**config.mk**
```make
export PLATFORM = ihp-sg13g2
export DESIGN_NAME = fetch_ctrl_flat
export DESIGN_NICKNAME = d
export VERILOG_FILES = /design/src/rtl/fetch_ctrl_if.sv /design/src/rtl/fetch_ctrl.sv /design/src/flat_wrapper.sv
export SDC_FILE = /design/constraint.sdc
export NUM_CORES = 1
export LEC_CHECK = 0
export BUFFER_PORTS_ARGS = -buffer_cell sg13g2_buf_2
export CORE_MARGIN = 20
export CORE_UTILIZATION = 50
export CTS_BUF_LIST = sg13g2_buf_4 sg13g2_buf_8
export DETAILED_ROUTE_END_ITERATION = 8
export GPL_ROUTABILITY_DRIVEN = 1
export GPL_TIMING_DRIVEN = 0
export PLACE_DENSITY = 0.91
export SLEW_MARGIN = 30
export SYNTH_ARGS = -nofsm -noshare
export SYNTH_HDL_FRONTEND = slang
export SYNTH_SLANG_ARGS = --single-unit
```
**constraint.sdc**
```tcl
create_clock -name clk -period 2.5 [get_ports clk]
set_input_delay 0.5 -clock clk [delete_from_list [all_inputs] [get_ports clk]]
set_output_delay 0.5 -clock clk [all_outputs]
set_load 0.03 [all_outputs]
```
**src/rtl/fetch_ctrl_if.sv**
```systemverilog
// rtl/fetch_ctrl_if.sv - fetch controller loader, redirect and instruction-memory signal bundle
// master is the controller side; slave is the loader/CPU/memory side.
interface fetch_ctrl_if;
  logic        start;
  logic        ld_valid;
  logic [31:0] ld_data;
  logic        ld_done;
  logic        ld_req;
  logic        ld_ready;
  logic        stall;
  logic        branch_taken;
  logic        jump;
  logic        jump_r;
  logic [31:0] pc_branch;
  logic [31:0] imm;
  logic [31:0] rs1value;
  logic [31:0] imem_addr;
  logic        imem_we;
  logic [31:0] imem_wdata;
  logic [31:0] curr_addr;
  logic [31:0] next_addr;
  logic        fetch_valid;
  logic        flush_ifid;
  logic        ld_overflow;
  logic [1:0]  state_o;
`ifdef FETCH_ALIGN_CHECK_EN
  logic        misalign_err;
  logic [31:0] misalign_addr;

  modport master (
    input  start, ld_valid, ld_data, ld_done, ld_req, stall, branch_taken, jump, jump_r,
           pc_branch, imm, rs1value,
    output ld_ready, imem_addr, imem_we, imem_wdata, curr_addr, next_addr, fetch_valid,
           flush_ifid, ld_overflow, state_o, misalign_err, misalign_addr
  );
  modport slave (
    output start, ld_valid, ld_data, ld_done, ld_req, stall, branch_taken, jump, jump_r,
           pc_branch, imm, rs1value,
    input  ld_ready, imem_addr, imem_we, imem_wdata, curr_addr, next_addr, fetch_valid,
           flush_ifid, ld_overflow, state_o, misalign_err, misalign_addr
  );
`else
  modport master (
    input  start, ld_valid, ld_data, ld_done, ld_req, stall, branch_taken, jump, jump_r,
           pc_branch, imm, rs1value,
    output ld_ready, imem_addr, imem_we, imem_wdata, curr_addr, next_addr, fetch_valid,
           flush_ifid, ld_overflow, state_o
  );
  modport slave (
    output start, ld_valid, ld_data, ld_done, ld_req, stall, branch_taken, jump, jump_r,
           pc_branch, imm, rs1value,
    input  ld_ready, imem_addr, imem_we, imem_wdata, curr_addr, next_addr, fetch_valid,
           flush_ifid, ld_overflow, state_o
  );
`endif
endinterface

```
**src/rtl/fetch_ctrl.sv**
```systemverilog
// rtl/fetch_ctrl.sv - instruction-fetch sequencer sharing IMEM between loader and CPU fetch
// Optional macro FETCH_ALIGN_CHECK_EN: suppress misaligned redirects and report them.
module fetch_ctrl #(
  parameter logic [31:0] RESET_PC   = 32'h0000_0000,
  parameter logic [31:0] LOAD_BASE  = 32'h0000_0000,
  parameter int          IMEM_WORDS = 256
) (
  input logic        clk,
  input logic        rst,
  fetch_ctrl_if.master bus
);
  localparam int IDX_W = $clog2(IMEM_WORDS);
  localparam int CNT_W = IDX_W + 1;
  localparam logic [CNT_W-1:0] CNT_FULL = CNT_W'(IMEM_WORDS);

  localparam logic [1:0] S_BOOT  = 2'b00;
  localparam logic [1:0] S_LOAD  = 2'b01;
  localparam logic [1:0] S_RUN   = 2'b10;
  localparam logic [1:0] S_DRAIN = 2'b11;

  logic [1:0]       state_q, state_d;
  logic [31:0]      pc_q, pc_d;
  logic [IDX_W-1:0] idx_q, idx_d;
  logic [CNT_W-1:0] cnt_q, cnt_d;
  logic             ovf_q, ovf_d;
  logic             flush_q, flush_d;
  logic [31:0]      target;
  logic [31:0]      ld_ptr;
  logic             redirect_req;
  logic             redirect;
  logic             accept;

  assign target       = bus.jump_r ? ((bus.rs1value + bus.imm) & 32'hFFFF_FFFE)
                                   : (bus.pc_branch + bus.imm);
  assign redirect_req = bus.jump_r | bus.jump | bus.branch_taken;
  assign accept       = (state_q == S_LOAD) && bus.ld_valid;
  // Word index wraps naturally at IMEM_WORDS; the byte offset is rebuilt from it.
  assign ld_ptr       = LOAD_BASE + {{(30-IDX_W){1'b0}}, idx_q, 2'b00};

`ifdef FETCH_ALIGN_CHECK_EN
  logic        mis_err_q, mis_err_d;
  logic [31:0] mis_addr_q, mis_addr_d;
  logic        misaligned;

  assign misaligned = (target[1:0] != 2'b00);
  assign redirect   = redirect_req && !misaligned;

  always_comb begin
    mis_err_d  = mis_err_q;
    mis_addr_d = mis_addr_q;
    if (state_q == S_RUN && redirect_req && misaligned) begin
      mis_err_d  = 1'b1;
      mis_addr_d = target;
    end
  end

  always_ff @(posedge clk or posedge rst) begin
    if (rst) begin
      mis_err_q  <= 1'b0;
      mis_addr_q <= 32'h0;
    end else begin
      mis_err_q  <= mis_err_d;
      mis_addr_q <= mis_addr_d;
    end
  end

  assign bus.misalign_err  = mis_err_q;
  assign bus.misalign_addr = mis_addr_q;
`else
  assign redirect = redirect_req;
`endif

  always_comb begin
    state_d = state_q;
    pc_d    = pc_q;
    idx_d   = idx_q;
    cnt_d   = cnt_q;
    ovf_d   = ovf_q;
    flush_d = 1'b0;
    case (state_q)
      S_BOOT: begin
        if (bus.ld_valid) begin
          state_d = S_LOAD;
          idx_d   = '0;
          cnt_d   = '0;
          ovf_d   = 1'b0;
        end else if (bus.start) begin
          state_d = S_RUN;
          pc_d    = RESET_PC;
        end
      end
      S_LOAD: begin
        if (accept) begin
          idx_d = idx_q + 1'b1;
          if (cnt_q == CNT_FULL) ovf_d = 1'b1;
          else                   cnt_d = cnt_q + 1'b1;
        end
        // A word offered together with ld_done is written before leaving.
        if (bus.ld_done) begin
          state_d = S_RUN;
          pc_d    = RESET_PC;
          idx_d   = '0;
          cnt_d   = '0;
        end
      end
      S_RUN: begin
        flush_d = redirect;
        if (redirect)       pc_d = target;
        else if (!bus.stall) pc_d = pc_q + 32'd4;
        if (bus.ld_req && !redirect) state_d = S_DRAIN;
      end
      default: begin
        state_d = S_LOAD;
        idx_d   = '0;
        cnt_d   = '0;
        ovf_d   = 1'b0;
      end
    endcase
  end

  always_ff @(posedge clk or posedge rst) begin
    if (rst) begin
      state_q <= S_BOOT;
      pc_q    <= RESET_PC;
      idx_q   <= '0;
      cnt_q   <= '0;
      ovf_q   <= 1'b0;
      flush_q <= 1'b0;
    end else begin
      state_q <= state_d;
      pc_q    <= pc_d;
      idx_q   <= idx_d;
      cnt_q   <= cnt_d;
      ovf_q   <= ovf_d;
      flush_q <= flush_d;
    end
  end

  assign bus.ld_ready    = (state_q == S_LOAD);
  assign bus.imem_we     = accept;
  assign bus.imem_addr   = (state_q == S_LOAD) ? ld_ptr : pc_q;
  assign bus.imem_wdata  = accept ? bus.ld_data : 32'h0;
  assign bus.curr_addr   = pc_q;
  assign bus.next_addr   = pc_q + 32'd4;
  assign bus.fetch_valid = (state_q == S_RUN) && !flush_q;
  assign bus.flush_ifid  = flush_q || (state_q == S_DRAIN);
  assign bus.ld_overflow = ovf_q;
  assign bus.state_o     = state_q;
endmodule

```
**src/flat_wrapper.sv**
```systemverilog
// flat-port wrapper written by rule: the top's interface ports become plain ports
module fetch_ctrl_flat 
#(
  parameter logic [31:0] RESET_PC   = 32'h0000_0000,
  parameter logic [31:0] LOAD_BASE  = 32'h0000_0000,
  parameter int          IMEM_WORDS = 256
)
  (clk, rst, bus_start, bus_ld_valid, bus_ld_data, bus_ld_done, bus_ld_req, bus_stall, bus_branch_taken, bus_jump, bus_jump_r, bus_pc_branch, bus_imm, bus_rs1value, bus_ld_ready, bus_imem_addr, bus_imem_we, bus_imem_wdata, bus_curr_addr, bus_next_addr, bus_fetch_valid, bus_flush_ifid, bus_ld_overflow, bus_state_o);
  fetch_ctrl_if bus_i ();
  input logic clk;
  input logic rst;
  input wire logic [$bits(bus_i.start)-1:0] bus_start;
  input wire logic [$bits(bus_i.ld_valid)-1:0] bus_ld_valid;
  input wire logic [$bits(bus_i.ld_data)-1:0] bus_ld_data;
  input wire logic [$bits(bus_i.ld_done)-1:0] bus_ld_done;
  input wire logic [$bits(bus_i.ld_req)-1:0] bus_ld_req;
  input wire logic [$bits(bus_i.stall)-1:0] bus_stall;
  input wire logic [$bits(bus_i.branch_taken)-1:0] bus_branch_taken;
  input wire logic [$bits(bus_i.jump)-1:0] bus_jump;
  input wire logic [$bits(bus_i.jump_r)-1:0] bus_jump_r;
  input wire logic [$bits(bus_i.pc_branch)-1:0] bus_pc_branch;
  input wire logic [$bits(bus_i.imm)-1:0] bus_imm;
  input wire logic [$bits(bus_i.rs1value)-1:0] bus_rs1value;
  output wire logic [$bits(bus_i.ld_ready)-1:0] bus_ld_ready;
  output wire logic [$bits(bus_i.imem_addr)-1:0] bus_imem_addr;
  output wire logic [$bits(bus_i.imem_we)-1:0] bus_imem_we;
  output wire logic [$bits(bus_i.imem_wdata)-1:0] bus_imem_wdata;
  output wire logic [$bits(bus_i.curr_addr)-1:0] bus_curr_addr;
  output wire logic [$bits(bus_i.next_addr)-1:0] bus_next_addr;
  output wire logic [$bits(bus_i.fetch_valid)-1:0] bus_fetch_valid;
  output wire logic [$bits(bus_i.flush_ifid)-1:0] bus_flush_ifid;
  output wire logic [$bits(bus_i.ld_overflow)-1:0] bus_ld_overflow;
  output wire logic [$bits(bus_i.state_o)-1:0] bus_state_o;
  assign bus_i.start = bus_start;
  assign bus_i.ld_valid = bus_ld_valid;
  assign bus_i.ld_data = bus_ld_data;
  assign bus_i.ld_done = bus_ld_done;
  assign bus_i.ld_req = bus_ld_req;
  assign bus_i.stall = bus_stall;
  assign bus_i.branch_taken = bus_branch_taken;
  assign bus_i.jump = bus_jump;
  assign bus_i.jump_r = bus_jump_r;
  assign bus_i.pc_branch = bus_pc_branch;
  assign bus_i.imm = bus_imm;
  assign bus_i.rs1value = bus_rs1value;
  assign bus_ld_ready = bus_i.ld_ready;
  assign bus_imem_addr = bus_i.imem_addr;
  assign bus_imem_we = bus_i.imem_we;
  assign bus_imem_wdata = bus_i.imem_wdata;
  assign bus_curr_addr = bus_i.curr_addr;
  assign bus_next_addr = bus_i.next_addr;
  assign bus_fetch_valid = bus_i.fetch_valid;
  assign bus_flush_ifid = bus_i.flush_ifid;
  assign bus_ld_overflow = bus_i.ld_overflow;
  assign bus_state_o = bus_i.state_o;
  fetch_ctrl #(.RESET_PC(RESET_PC), .LOAD_BASE(LOAD_BASE), .IMEM_WORDS(IMEM_WORDS)) u_core (.clk(clk), .rst(rst), .bus(bus_i));
endmodule
```
# Word level (Yosys, flattened, before mapping)
# Cells that the tools add are included.
# totals
reg_bits,53
output_inout_bits,135
# classes
n_addsub,5
eq_ne,15
muxes,28
bitwise,3
n_reduce_logical,13
# op_table
operator,n
$mux W32,8
$pmux W32 S3,1
$add A32 B32 Y32,2
$mux W9,4
$add A32 B3 Y32 const B,1
$pmux W9 S3,1
$mux W8,3
$pmux W8 S3,1
$add A9 B1 Y9 const B,1
$eq A9 B9 Y1 const B,1
$add A8 B1 Y8 const B,1
$mux W2,4
$ne A2 B2 Y1 const B,4
$reduce_and A4 Y1,2
$ne A2 B1 Y1 const B,3
$ne A3 B2 Y1 const B,2
$ne A3 B3 Y1 const B,2
$pmux W2 S3,1
$reduce_and A3 Y1,2
$reduce_and A5 Y1,1
$eq A2 B2 Y1 const B,2
$mux W1,4
$logic_and A1 B1 Y1,3
$pmux W1 S3,1
7 further kinds,9

# Logic depth before layout (Yosys ltp)
# Gate-level depths: netlist of the first run.
# depth
depth_word,6
mapped_depth,20
ltp_nobuf,13

# Least setup slack after synthesis of the first run
# OpenSTA, ideal clock, no wires.
# synth_timing
kind,register -> output
start,"register u_core.pc_q[2], in the netlist u_core.bus.curr_addr[2]"
end,output bus_next_addr[31]
arrival_time_ns,2.224
setup_slack_ns,-0.224
path_stages_with_launch,18
path_buffers,7
cell_sequence,dfrbpq_1 > buf_4 > and3_2 > buf_2 > and4_1 > buf_4 > and4_1 > and2_1 > buf_4 > nand3_1 > buf_1 > nor2_2 > and3_1 > buf_2 > and2_1 > buf_2 > nand2_1 > xnor2_1
# synth_between
elab_chain_cells,1
# synth_lines
element,line_no,text
"start, declared",fetch_ctrl.sv:22,"logic [31:0] pc_q, pc_d;"
"start signal, assigned",fetch_ctrl.sv:131,pc_q <= pc_d;
$add A32 B3 Y32,fetch_ctrl.sv:144,assign bus.next_addr = pc_q + 32'd4;
"end, declared",flat_wrapper.sv:29,output wire logic [$bits(bus_i.next_addr)-1:0] bus_next_addr;
# No other way between the ends.

# Worst setup path in the final report of the first run
# layout_timing
start,input bus_imm[5]
end,"register u_core.pc_q[30], in the netlist u_core.bus.curr_addr[30]"
# layout_between
elab_chain_cells,4
elab_cells_between_ends,5
cone_classes,2 x add/sub; 3 x mux
# layout_lines
element,line_no,text
"start, declared",flat_wrapper.sv:22,input wire logic [$bits(bus_i.imm)-1:0] bus_imm;
"$add A32 B32 Y32, on equally long branches","fetch_ctrl.sv:34, fetch_ctrl.sv:33",
$mux W32 *,fetch_ctrl.sv:33,assign target = bus.jump_r ? ((bus.rs1value + bus.imm) & 32'hFFFF_FFFE)
$mux W32 *,fetch_ctrl.sv:108,if (redirect) pc_d = target;
$pmux W32 S3 *,fetch_ctrl.sv:80,case (state_q)
# Mark *: on every way between the ends. The rest lies on a longest branch, timed or not.
# A chain may end at the register's enable or synchronous reset.

==> key figures, run 1 <==
Floorplanning
  – Initial core utilization: 51.68%
  – Die area: approximately 0.04 mm^2
  – Number of tap instances: 0
  – Standard cell core area: 0.02477 mm^2
  – Chip Width: 200.0 um
  – Boundary Pins: 273
  – Standard-cell row count: between 40 and 50
  – Vertical die dimension: approximately 200 um

STA
  – Count of final max-slew check failures: 0
  – RSZ-0062 raised after global routing: yes
  – Hold violation total from the final report: 0
  – Final setup violation count: 8
  – Worst Hold Margin: 0.3076 ns
  – Post-route fraction of the period consumed by the critical path: 102.7%
  – Worst slew margin relative to its limit: 79.41%
  – Slew at the pin closest to its max-slew limit: 0.5163 ns
  – Final Critical Period: around 2.6 ns
  – Min setup slack post-route: -0.06651 ns
  – Worst setup skew after layout: 0.006822 ns
  – Peak Freq: approximately 0.39 GHz
  – Pins over their fanout limit: 0

Power and ir drop
  – Worst supply voltage drop on vdd: 0.005813 V
  – Power density over cell area: 318.6 mW/mm^2
  – Static leakage: 629.6 nW
  – Power consumption: 5.191 mW
  – Portion of total power attributed to combinational logic: ~60%
  – Share of total power consumed by net switching: 45.29%
  – Relative contribution of the clock network to total power: 9.7%
  – Sequential group share of total power: 32.0%
  – Switching component of the power: 2.351 mW
  – Internal power component: 2.840 mW

Route
  – Number of DRC markers after the initial detailed-route iteration: 725
  – Per-cell via count in the routed design: about 6.2
  – # DRC: 0
  – Top Metal Used: Metal5
  – Metal3 Wirelength: roughly 18000 um
  – Metal2 wire length: between 15000 and 20000 um
  – Total wire length after detailed routing: about 40000 um
  – Antenna violation net count after detailed routing: 0
  – Vias post-DR: 8881
  – Drt pass-1 iters: 5
  – Metal4 routed wirelength: between 3000 and 4000 um
  – Average routed wire per standard cell: 28.06 um

Setup path
  – Required time reported for the critical path endpoint: 2.55 ns
  – Worst path max stage delay: 0.16 ns
  – Cell chain of the critical path: buf_4 > xnor2_1 > nor4_2 > nand3b_1 > buf_4 > a221oi_1 > buf_2 > nor4_2 > buf_2 > nor4_2 > buf_2 > buf_1 > or4_1 > nand4_1 > buf_2 > or2_1 > a21oi_1 > nand3b_1 > xor2_1 > o21ai_1
  – Largest fanout of any net on the critical path: 8
  – Setup crit end kind: register
  – Library cell appearing most often on the critical path: sg13g2_buf_2
  – Capture instance of the worst register-to-register path: u_core.bus.curr_addr[23]
  – Worst path slowest cell: sg13g2_a221oi_1
  – FF-to-FF setup slack: 0.19 ns
  – Cell depth of the worst flop-to-flop path: 16
  – Start of the worst register-to-register path: u_core.bus.state_o[1]
  – Setup crit end: u_core.bus.curr_addr[30]
  – CP Class: in2reg
  – Crit path DAT: 2.62 ns
  – Critical path startpoint: bus_imm[5]
  – Startpoint Class: primary input

Synthesis
  – Primary flip-flop cell chosen by synthesis mapping: sg13g2_dfrbpq_1
  – Share of the yosys chip area belonging to registers: 20.28%
  – Flops & latches, synth: 53
  – Synth Warn #: 1
  – Post-Synthesis Mean Instance Area: 11.89 um^2
  – Distinct cell type count of the synthesized netlist: 37
  – Mapped Cells: roughly 1100
  – Total nets after synthesis: between 1000 and 1500
  – Synthesized cell area: between 0.01 and 0.015 mm^2

Final layout
  – Fillers: 1336
  – Fraction of final layout cells with drive strength greater than 1: between 20% and 30%
  – Antenna cells: 0
  – Post-layout net count: 1572
  – Final standard cell area without fillers: ~0.016 mm^2
  – Area growth from synthesis to layout: 27.25%

Status
  – Status: complete, but fails checks
  – Violations in the final reports: setup timing

CTS
  – Count of hold-fix buffers inserted at cts: 0
  – Clk sink count: 53
  – Clock latency of the later-clocked register in the worst-skew pair: 0.18 ns
  – CTS tree: done
  – Clock tree buffer depth: 2
  – Inserted Clock Buffers: 9
  – Reg clk slew, reported paths: 0.03 ns
  – H-tree lvl count: 3
  – Clock root buffer: sg13g2_buf_8

Placed design
  – Quantity of I/O buffers inserted on ports: between 200 and 250
  – Weighted congestion at the end of routability-driven global placement: approximately 0.57
  – Post-detailed-placement half-perimeter wirelength: roughly 33000 um
  – Total placed instance area: 0.01531 mm^2

Global route
  – Largest net degree at the start of global routing: 9
  – Global routing usage summed across all routing layers: 12.51%
  – Initial antenna violation count: 0
  – Number of global-route vias before repair: 8084
  – Global-route wire length before repair: 57060 um
  – Residual overflow from global routing: 0

Run
  – Max capacitance violation total: 0

Min path
  – Hold/Removal Path Class: reg2reg
## how the worst min path moves through the flow
stage | startpoint | to | depth (start not counted)
floorplan | u_core.cnt_q[8] | u_core.cnt_q[8] | 2
global placement | u_core.cnt_q[8] | u_core.cnt_q[8] | 2
detailed placement | u_core.bus.ld_overflow | u_core.bus.ld_overflow | 2
CTS | u_core.bus.ld_overflow | u_core.bus.ld_overflow | 2
global route | u_core.bus.ld_overflow | u_core.bus.ld_overflow | 2
finish | u_core.bus.ld_overflow | u_core.bus.ld_overflow | 2
## cell families (layout without fill, tap and decap cells)
| logic type | after synthesis | count (layout) | share of synthesized area, % |
|---|---|---|---|
| DFF | 53 | 53 | 20.28 |
| buffers and inverters | 152 | 513 | 10.18 |
| and+or+nand+nor | 457 | 457 | 31.71 |
| xor gates and xnor gates | 133 | 133 | 15.08 |
| muxes | 11 | 11 | 1.559 |
| AOI/OAI and AO/OA | 271 | 271 | 21.20 |
## repair_timing
item                                    4_1_cts  5_1_grt
hold endpoints to repair                      0        0
resized for setup                            17       38
pin swaps                                    24       35
setup buffers                                37       44
gates cloned                                  0        0
endpoints found under the setup margin       26       28
## worst max-delay path, delay by kind of cell
kind | cells | cell delay, ns
AO/OA/AOI/OAI | 3 | 0.29
buffers and inverters | 7 | 0.76
AND/OR/NAND/NOR | 8 | 0.82
XOR/XNOR | 2 | 0.24
## layout make-up
cell class / count / area [um^2] / area share, %
Inverter: 51 / 277.6 / 1.704
Buffer: 89 / 979.8 / 6.014
Clock inverter: 6 / 32.66 / 0.2005
Multi-Input combinational cell: 872 / 9036 / 55.46
Timing Repair Buffer: 358 / 3139 / 19.27
Sequential cell: 53 / 2615 / 16.05
Clock buffer: 9 / 212.3 / 1.303
## per-layer routing
layer   global-route usage [%]  up-vias
Metal1                       -     4384
Metal2                   30.98     4001
Metal3                   19.36      492
Metal4                   1.083        4
Metal5                       0        -
## flip-flops by register name, indices dropped and copies added (netlist names)
name                    count
u_core.bus.curr_addr       32
u_core.cnt_q                9
u_core.idx_q                8
u_core.bus.state_o          2
u_core.bus.ld_overflow      1
u_core.flush_q              1
## power by group through the flow
| stage | logic, mW | registers, mW | clock network, mW |
|---|---|---|---|
| after CTS | 2.99 | 1.63 | 0.504 |
| after global routing | 3.22 | 1.68 | 0.534 |
| final | 3.03 | 1.66 | 0.504 |
| after global placement | 2.84 | 1.63 | 0 |
| after floorplan | 1.68 | 1.78 | 0 |
| after detailed placement | 2.95 | 1.63 | 0 |
## stage by stage
| step | worst slack (ns) | instances | util, % | TNS [ns] |
|---|---|---|---|---|
| global placement | -0.3826 | 1310 | 60.48 | -3.954 |
| global route | -0.1659 | 1438 | 65.77 | -1.170 |
| CTS | 0.01231 | 1402 | 63.99 | 0 |
| finish | -0.06651 | 1438 | 65.77 | -0.2510 |
| detailed placement | -0.5031 | 1355 | 61.80 | -6.708 |
| floorplan | -0.07461 | 1077 | - | -0.1076 |
## cell usage in the layout (no fill, tap or decap), types with 10 or more instances in the layout
cell type        instances
sg13g2_a221oi_1         21
sg13g2_nand3_1          32
sg13g2_nand4_1          12
sg13g2_o21ai_1         116
sg13g2_nand2_1          93
sg13g2_a21o_1           22
sg13g2_mux2_1           11
sg13g2_a22oi_1          22
sg13g2_buf_4            11
sg13g2_nand3b_1         14
sg13g2_or2_1            17
sg13g2_nand2b_1         15
sg13g2_nor3_1           29
sg13g2_a21oi_1          84
sg13g2_dfrbpq_1         43
sg13g2_nor2_1           97
sg13g2_buf_2           255
sg13g2_dfrbpq_2         10
sg13g2_buf_8            20
sg13g2_xor2_1           46
sg13g2_inv_1            57
sg13g2_nor4_2           10
sg13g2_xnor2_1          87
sg13g2_and2_1           78
sg13g2_buf_1           166
## synth_stat cells, types with 17 or more instances
cell type          n  area share, %
sg13g2_a21o_1     22            2.2
sg13g2_a21oi_1    86            6.1
sg13g2_a221oi_1   21            2.4
sg13g2_a22oi_1    22            1.9
sg13g2_and2_1     81            5.7
sg13g2_buf_1      74            4.2
sg13g2_dfrbpq_1   53             20
sg13g2_inv_1      51            2.2
sg13g2_nand2_1    97            5.5
sg13g2_nand3_1    32            2.3
sg13g2_nor2_1    103            5.8
sg13g2_nor3_1     31            2.2
sg13g2_o21ai_1   116            8.2
sg13g2_or2_1      17            1.2
sg13g2_xnor2_1    87            9.9
sg13g2_xor2_1     46            5.2
Note: power is estimated with default switching activity, not from simulation.
==> run 2: changes to the inputs <==
- ABC_AREA: default -> 1
- CORE_ASPECT_RATIO: default -> 1.75
- CORE_UTILIZATION: 50 -> 48
- PLACE_DENSITY: 0.91 -> 0.9
==> run 2 against run 1 <==
Against the previous run: the flow still finishes with violations (setup timing); critical endpoint is now u_core.bus.curr_addr[5]; final cell count increased by 8.6%; global-route usage increased by 2.1 points; worst setup slack got worse by 1.1 ns; via count increased by 3.5%; combinational power increased by 40%; largest power group unchanged; register-to-register slack got worse by 0.72 ns; synthesized area decreased by 12%.
==> key figures, run 2 <==
Route
  – # DRC: 0 (unchanged)
  – Per-cell via count in the routed design: 5.888 (-4.7%)
  – Number of DRC markers after the initial detailed-route iteration: 759 (+4.7%)
  – Drt pass-1 iters: 5 (unchanged)
  – Average routed wire per standard cell: 26.57 um (-5.3%)
  – Vias post-DR: 9191 (+3.5%)
  – Antenna violation net count after detailed routing: 0 (unchanged)
  – Total wire length after detailed routing: 41480 um (+2.8%)

Final layout
  – Final cell count without fillers: 1561 (+8.6%)
  – Total area of multi-input combinational cells: 0.007523 mm^2 (-17%)
  – Most frequent cells in the layout: 269 x sg13g2_buf_2, 194 x sg13g2_buf_1, 191 x sg13g2_nand2_1
  – Sequential cell area: 0.002604 mm^2 (-0.42%)
  – Post-layout net count: 1694 (+7.8%)
  – Number of flip-flops in the largest register: 32 (unchanged)
  – Fillers: 1227 (-8.2%)
  – Commonest non-fill, non-tap cell in the layout: sg13g2_buf_2
  – Fraction of final layout cells with drive strength greater than 1: 26.14% (+2.3 points)
  – Antenna cells: 0 (unchanged)
  – Area growth from synthesis to layout: 40.40%
  – Share of the core filled with cells: 68.56% (+2.8 points)

STA
  – Worst setup skew after layout: 0.008579 ns (+0.001756 ns)
  – Pins over their fanout limit: 0 (unchanged)
  – Worst slew margin relative to its limit: 88.24% (+8.8 points)
  – Post-route fraction of the period consumed by the critical path: 145.0% (+42 points)
  – Sum Neg Setup Slack: -18.49 ns (-18.24 ns)
  – Min setup slack post-route: -1.124 ns (-1.058 ns)
  – Final setup violation count: 29 (+21)
  – Count of final max-slew check failures: 0 (unchanged)
  – RSZ-0062 raised after global routing: yes
  – Hold violation total from the final report: 0 (unchanged)
  – Peak Freq: 0.2759 GHz (-29%)
  – Worst Hold Margin: 0.2984 ns (-0.009142 ns)
  – Final Critical Period: 3.624 ns (+1.058 ns)
  – Slew at the pin closest to its max-slew limit: 0.2948 ns (-0.2215 ns)

Global route
  – Largest net degree at the start of global routing: 11 (+2)
  – Residual overflow from global routing: 0 (unchanged)
  – Number of global-route vias before repair: 8430 (+4.3%)
  – Global-route wire length before repair: 60930 um (+6.8%)
  – Initial antenna violation count: 0 (unchanged)
  – Global routing usage summed across all routing layers: 14.58% (+2.1 points)

Run
  – Max capacitance violation total: 0 (unchanged)

Setup path
  – FF-to-FF setup slack: -0.53 ns (-0.72 ns)
  – Largest fanout of any net on the critical path: 3 (-5)
  – Required time reported for the critical path endpoint: 2.52 ns (-0.03 ns)
  – Startpoint Class: primary input
  – CP Class: in2reg
  – Setup crit end kind: register
  – Worst path max stage delay: 0.17 ns (about the same)
  – Worst path slowest cell: sg13g2_a22oi_1
  – Crit path DAT: 3.64 ns (+1.02 ns)
  – Library cell appearing most often on the critical path: sg13g2_buf_1

CTS
  – CTS tree: done
  – Clock latency of the later-clocked register in the worst-skew pair: 0.18 ns (about the same)
  – Clock tree buffer depth: 2 (unchanged)
  – Count of hold-fix buffers inserted at cts: 0 (unchanged)
  – Reg clk slew, reported paths: 0.04 ns (about the same)
  – Inserted Clock Buffers: 9 (unchanged)
  – H-tree lvl count: 3 (unchanged)
  – Clock root buffer: sg13g2_buf_8
  – Clk sink count: 53 (unchanged)

Synthesis
  – Area contributors post-synth: sg13g2_dfrbpq_1 23%, sg13g2_nand2_1 13%, sg13g2_a21oi_1 8.8%, sg13g2_inv_1 8.7%, sg13g2_nand3_1 5.6%
  – Primary flip-flop cell chosen by synthesis mapping: sg13g2_dfrbpq_1
  – Share of the yosys chip area belonging to registers: 22.95% (+2.7 points)
  – Leading area contributor after synthesis: sg13g2_dfrbpq_1
  – Most repeated cell in the gate-level netlist after synthesis: sg13g2_nand2_1
  – Total nets after synthesis: 1222 (+0.58%)
  – Post-Synthesis Mean Instance Area: 10.44 um^2 (-12%)
  – Synthesized cell area: 0.01132 mm^2 (-12%)
  – Distinct cell type count of the synthesized netlist: 30 (-19%)
  – Mapped Cells: 1084 (+0.65%)
  – Post-synth top area share: 22.95% (+2.7 points)
  – Synth Warn #: 1 (unchanged)
  – Top cells by count, synth: 204 x sg13g2_nand2_1, 181 x sg13g2_inv_1, 110 x sg13g2_a21oi_1, 82 x sg13g2_nor2_1, 70 x sg13g2_nand3_1
  – Flops & latches, synth: 53 (unchanged)

Placed design
  – Total placed cells including tap cells: 1389 (+2.5%)
  – Weighted congestion at the end of routability-driven global placement: 0.6006 (+6.2%)
  – Quantity of I/O buffers inserted on ports: 270 (+16%)
  – Post-detailed-placement half-perimeter wirelength: 30680 um (-6.4%)

Power and ir drop
  – Worst supply voltage drop on vdd: 0.01964 V (+240%)
  – Static leakage: 560.6 nW (-11%)
  – Power density over cell area: 413.8 mW/mm^2 (+30%)

Floorplanning
  – Initial core utilization: 48.83% (-2.9 points)
  – Chip Width: 156.1 um (-22%)
  – Standard-cell row count: 53 (+29%)
  – Number of tap instances: 0 (unchanged)
  – Boundary Pins: 273 (unchanged)
  – Standard cell core area: 0.02318 mm^2 (-6.4%)
  – Die area: 0.03794 mm^2 (-5.2%)
  – Vertical die dimension: 243.1 um (+22%)

Status
  – Status: complete, but fails checks
  – Violations in the final reports: setup timing

Min path
  – Hold/Removal Path Class: reg2reg
## run 2: cell types whose count changed in the layout (fill, tap and decap cells not counted), sizes merged, moves of 51 or more
| cell | before | now |
|---|---|---|
| and2 | 81 | 8 |
| inv | 57 | 189 |
| nand2 | 97 | 245 |
| nand2b | 15 | 66 |
| nor2b | 8 | 59 |
| o21ai | 116 | 60 |
| xnor2 | 87 | 35 |
## run 2: per-stage QoR
step / setup slack (ns) / area [um^2] / power [mW]
4_1_cts: -0.9853 / 16120 / 6.256
6_report: -1.124 / 15890 / 6.575
3_3_place_gp: -1.102 / 13820 / 5.366
3_5_place_dp: -1.207 / 14070 / 5.538
2_1_floorplan: -0.5322 / 11370 / 4.084
5_1_grt: -1.388 / 15890 / 6.909
## run 2: critical path, delay by kind of cell
kind	cells	cell delay (ns)
compound gates	3	0.45
buf+inv	32	2.24
simple gates	7	0.47
## run 2: repair_timing
action,4_1_cts,5_1_grt
setup endpoints to repair,26,45
pin swaps,22,36
resized for setup,22,64
hold endpoints to repair,0,0
setup buffers,235,55
## run 2: cell families (layout without fill, tap and decap cells)
kind of cell,after synthesis,after routing,share of synthesized area [%]
buffers and inverters,215,692,11.67
AOI/OAI and AO/OA,208,208,17.50
xor gates and xnor gates,42,42,5.388
and+or+nand+nor,566,566,42.49
DFF,53,53,22.95
## run 2: worst paths after layout
path,depth (start not counted),start,endpoint
setup / recovery,42,bus_pc_branch[1],u_core.bus.curr_addr[5]
hold / removal,2,u_core.bus.ld_overflow,u_core.bus.ld_overflow
setup reg to reg,31,u_core.bus.curr_addr[3],u_core.bus.curr_addr[24]
hold reg to reg,2,u_core.bus.ld_overflow,u_core.bus.ld_overflow
max in group asynchronous,6,rst,u_core.bus.curr_addr[9]
min in group asynchronous,4,rst,u_core.bus.curr_addr[5]
## run 2: area by class of cell
cell class | instances | share of cell area, %
plain buffers | 33 | 2.067
clock inverters | 7 | 0.2398
inverters | 182 | 6.338
multi-input cells | 816 | 47.34
flip-flops and latches | 53 | 16.39
repair buffers | 461 | 26.29
clock buffers | 9 | 1.336
## run 2: routing by layer
metal   GRT usage, %  wire length, um  vias to the layer above
Metal4         3.160             5005                        4
Metal2         37.92            19600                     4181
Metal5             0               11                        -
Metal3         19.77            16860                      583
Metal1             -                -                     4423
## run 2: power by group
group	total (mW)	switching, mW	internal, mW
Combinational	4.24	2.79	1.45
Sequential	1.80	0.185	1.62
Clock	0.529	0.253	0.275
Total	6.58	3.23	3.35
==> run 3: changes to the inputs <==
- CORE_UTILIZATION: 48 -> 50
- clock period: 2.5 -> 4.4 ns (I/O delays scaled with it)
==> run 3 against run 2 <==
Against the previous run: the run now ends clean; final area fell by 10%; clock skew fell by 0.0042 ns; clock power fell by 47%; worst hold slack improved by 0.0048 ns; die area fell by 3.2%; highest routed layer unchanged.
==> key figures, run 3 (synthesis results as in run 2) <==
Route
  – # DRC: 0 (unchanged)
  – Per-cell via count in the routed design: 5.567 (-5.4%)
  – Average routed wire per standard cell: 24.77 um (-6.8%)
  – Number of DRC markers after the initial detailed-route iteration: 476 (-37%)
  – Antenna violation net count after detailed routing: 0 (unchanged)
  – Total wire length after detailed routing: 34710 um (-16%)
  – Drt pass-1 iters: 5 (unchanged)
  – Vias post-DR: 7800 (-15%)

Global route
  – Residual overflow from global routing: 0 (unchanged)
  – Global routing usage summed across all routing layers: 12.39% (-2.2 points)
  – Number of global-route vias before repair: 7227 (-14%)
  – Global-route wire length before repair: 50930 um (-16%)
  – Largest net degree at the start of global routing: 9 (-2)
  – Initial antenna violation count: 0 (unchanged)

CTS
  – Clock tree buffer depth: 2 (unchanged)
  – Clock root buffer: sg13g2_buf_8
  – Count of hold-fix buffers inserted at cts: 0 (unchanged)
  – Post-CTS Setup Inserts: 0 (-100%)
  – Post-cts repair resize count: 0 (-100%)
  – CTS tree: done
  – H-tree lvl count: 3 (unchanged)
  – Clock latency of the later-clocked register in the worst-skew pair: 0.18 ns (about the same)
  – Reg clk slew, reported paths: 0.03 ns (about the same)
  – Inserted Clock Buffers: 9 (unchanged)
  – Clk sink count: 53 (unchanged)

STA
  – Slew at the pin closest to its max-slew limit: 0.3002 ns (+0.005348 ns)
  – Post-route fraction of the period consumed by the critical path: between 90 and 100%
  – Sum Neg Setup Slack: 0 ns (+18.49 ns)
  – Final setup violation count: 0 (-100%)
  – Worst slew margin relative to its limit: 88.03% (-0.21 points)
  – Final Critical Period: 4.092 ns
  – Worst Hold Margin: 0.3032 ns (+0.004800 ns)
  – Pins over their fanout limit: 0 (unchanged)
  – Hold violation total from the final report: 0 (unchanged)
  – RSZ-0062 raised after global routing: no
  – Count of final max-slew check failures: 0 (unchanged)
  – Peak Freq: between 0.2 and 0.25 GHz
  – Worst setup skew after layout: 0.004378 ns (-0.004201 ns)
  – Min setup slack post-route: 0.3084 ns (+1.433 ns)

Power and ir drop
  – Worst supply voltage drop on vdd: 0.006707 V (-66%)
  – Portion of total power attributed to combinational logic: 62.7% (-1.8 points)
  – Power density over cell area: 241.3 mW/mm^2 (-42%)
  – Share of total power consumed by net switching: 48.58% (-0.53 points)
  – Power consumption: 3.441 mW (-48%)
  – Sequential group share of total power: 29.2% (+1.8 points)
  – Internal power component: 1.769 mW (-47%)
  – Relative contribution of the clock network to total power: 8.1% (about the same)
  – Static leakage: 544.1 nW (-3.0%)
  – Switching component of the power: 1.672 mW (-48%)

Setup path
  – Cell chain of the critical path: nand2_1 > nor3_2 > nand2_2 > nor3_2 > nand2_1 > nor2_1 > nand2_2 > nor3_2 > nand2_1 > nor2_1 > nand2_2 > nor3_2 > nand2_1 > nor2_2 > nand2_2 > nor3_2 > nand2_1 > nor2_2 > nand2_2 > nor3_2 > nand3_1 > xnor2_1 > buf_2
  – Largest fanout of any net on the critical path: 4 (+1)
  – CP Class: reg2out
  – Worst path max stage delay: 0.22 ns (+0.05 ns)
  – Setup crit end kind: primary output
  – Required time reported for the critical path endpoint: 3.52 ns (+1.00 ns)
  – Cell depth of the worst flop-to-flop path: 24 (-23%)
  – Crit path DAT: 3.21 ns (-0.43 ns)
  – Worst path slowest cell: sg13g2_dfrbpq_1
  – Startpoint Class: register
  – Library cell appearing most often on the critical path: sg13g2_nor3_2

Final layout
  – Most frequent cells in the layout: 270 x sg13g2_buf_2, 202 x sg13g2_nand2_1, 184 x sg13g2_inv_1
  – Post-layout net count: 1538 (-9.2%)
  – Number of flip-flops in the largest register: 32 (unchanged)
  – Fraction of final layout cells with drive strength greater than 1: 24.91% (-1.2 points)
  – Antenna cells: 0 (unchanged)
  – Area growth from synthesis to layout: 26.04%
  – Commonest non-fill, non-tap cell in the layout: sg13g2_buf_2
  – Final cell count without fillers: 1401 (-10%)

Floorplanning
  – Boundary Pins: 273 (unchanged)
  – Standard-cell row count: 51 (-3.8%)
  – Vertical die dimension: 239.0 um (-1.7%)
  – Standard cell core area: 0.02184 mm^2 (-5.8%)
  – Initial core utilization: 51.82% (+3.0 points)
  – Number of tap instances: 0 (unchanged)
  – Chip Width: 153.7 um (-1.5%)
  – Die area: 0.03674 mm^2 (-3.2%)

Placed design
  – Total placed cells including tap cells: 1389 (unchanged)
  – Post-detailed-placement half-perimeter wirelength: 30950 um (+0.88%)
  – Quantity of I/O buffers inserted on ports: 270 (unchanged)
  – Weighted congestion at the end of routability-driven global placement: 0.6582 (+9.6%)
  – Post-Place Worst Slack: 0.2880 ns (+1.495 ns)

Min path
  – Hold depth: 2 (unchanged)
  – Hold/Removal Path Class: reg2reg

Run
  – Max capacitance violation total: 0 (unchanged)

Status
  – Status: completed
==> run 3: power groups by stage <==
stage               registers [mW]  logic (mW)  clock network, mW
floorplan                     1.13        1.18                  0
global placement              1.00        2.05                  0
detailed placement            1.01        2.14                  0
CTS                           1.00        2.15              0.282
global route                  1.02        2.32              0.301
finish                        1.01        2.16              0.280
==> run 3: cell type report <==
cell class              instances  area [um^2]
fillers                      1259         7575
multi-input cells             816         7414
repair buffers                305         2703
flip-flops and latches         53         2596
inverters                     182        992.5
plain buffers                  33        328.4
clock buffers                   9        212.3
clock inverters                 3        16.33
==> run 3: metal layers <==
layer   global-route usage (%)  vias to the layer above  routed length, um
Metal3                   18.86                      304              15150
Metal1                       -                     4093                  -
Metal2                   31.87                     3401              17330
Metal4                  0.3064                        2               2203
Metal5                       0                        -                 16
==> run 3: worst max-delay path: cells and delay by family (launching register included) <==
| kind | cells | cell delay [ns] |
|---|---|---|
| and+or+nand+nor | 21 | 2.54 |
| xor gates and xnor gates | 1 | 0.13 |
| DFF | 1 | 0.22 |
| buffers and inverters | 1 | 0.15 |
==> run 3: through the flow <==
stage / utilization (%) / cell area, um^2
after floorplan: - / 11320
after global placement: 63.04 / 13770
after detailed placement: 64.20 / 14020
after CTS: 65.25 / 14250
after global routing: 65.31 / 14260
final: 65.31 / 14260
==> run 3: final timing paths <==
| path | startpoint | endpoint | slack [ns] |
|---|---|---|---|
| setup / recovery | u_core.bus.curr_addr[2] | bus_next_addr[31] | 0.31 |
| hold / removal | u_core.cnt_q[6] | u_core.cnt_q[6] | 0.30 |
| setup reg to reg | u_core.bus.curr_addr[2] | u_core.bus.curr_addr[31] | 1.21 |
| hold reg to reg | u_core.cnt_q[6] | u_core.cnt_q[6] | 0.30 |
| max in group asynchronous | rst | u_core.bus.curr_addr[14] | 2.76 |
| min in group asynchronous | rst | u_core.bus.curr_addr[27] | 1.07 |
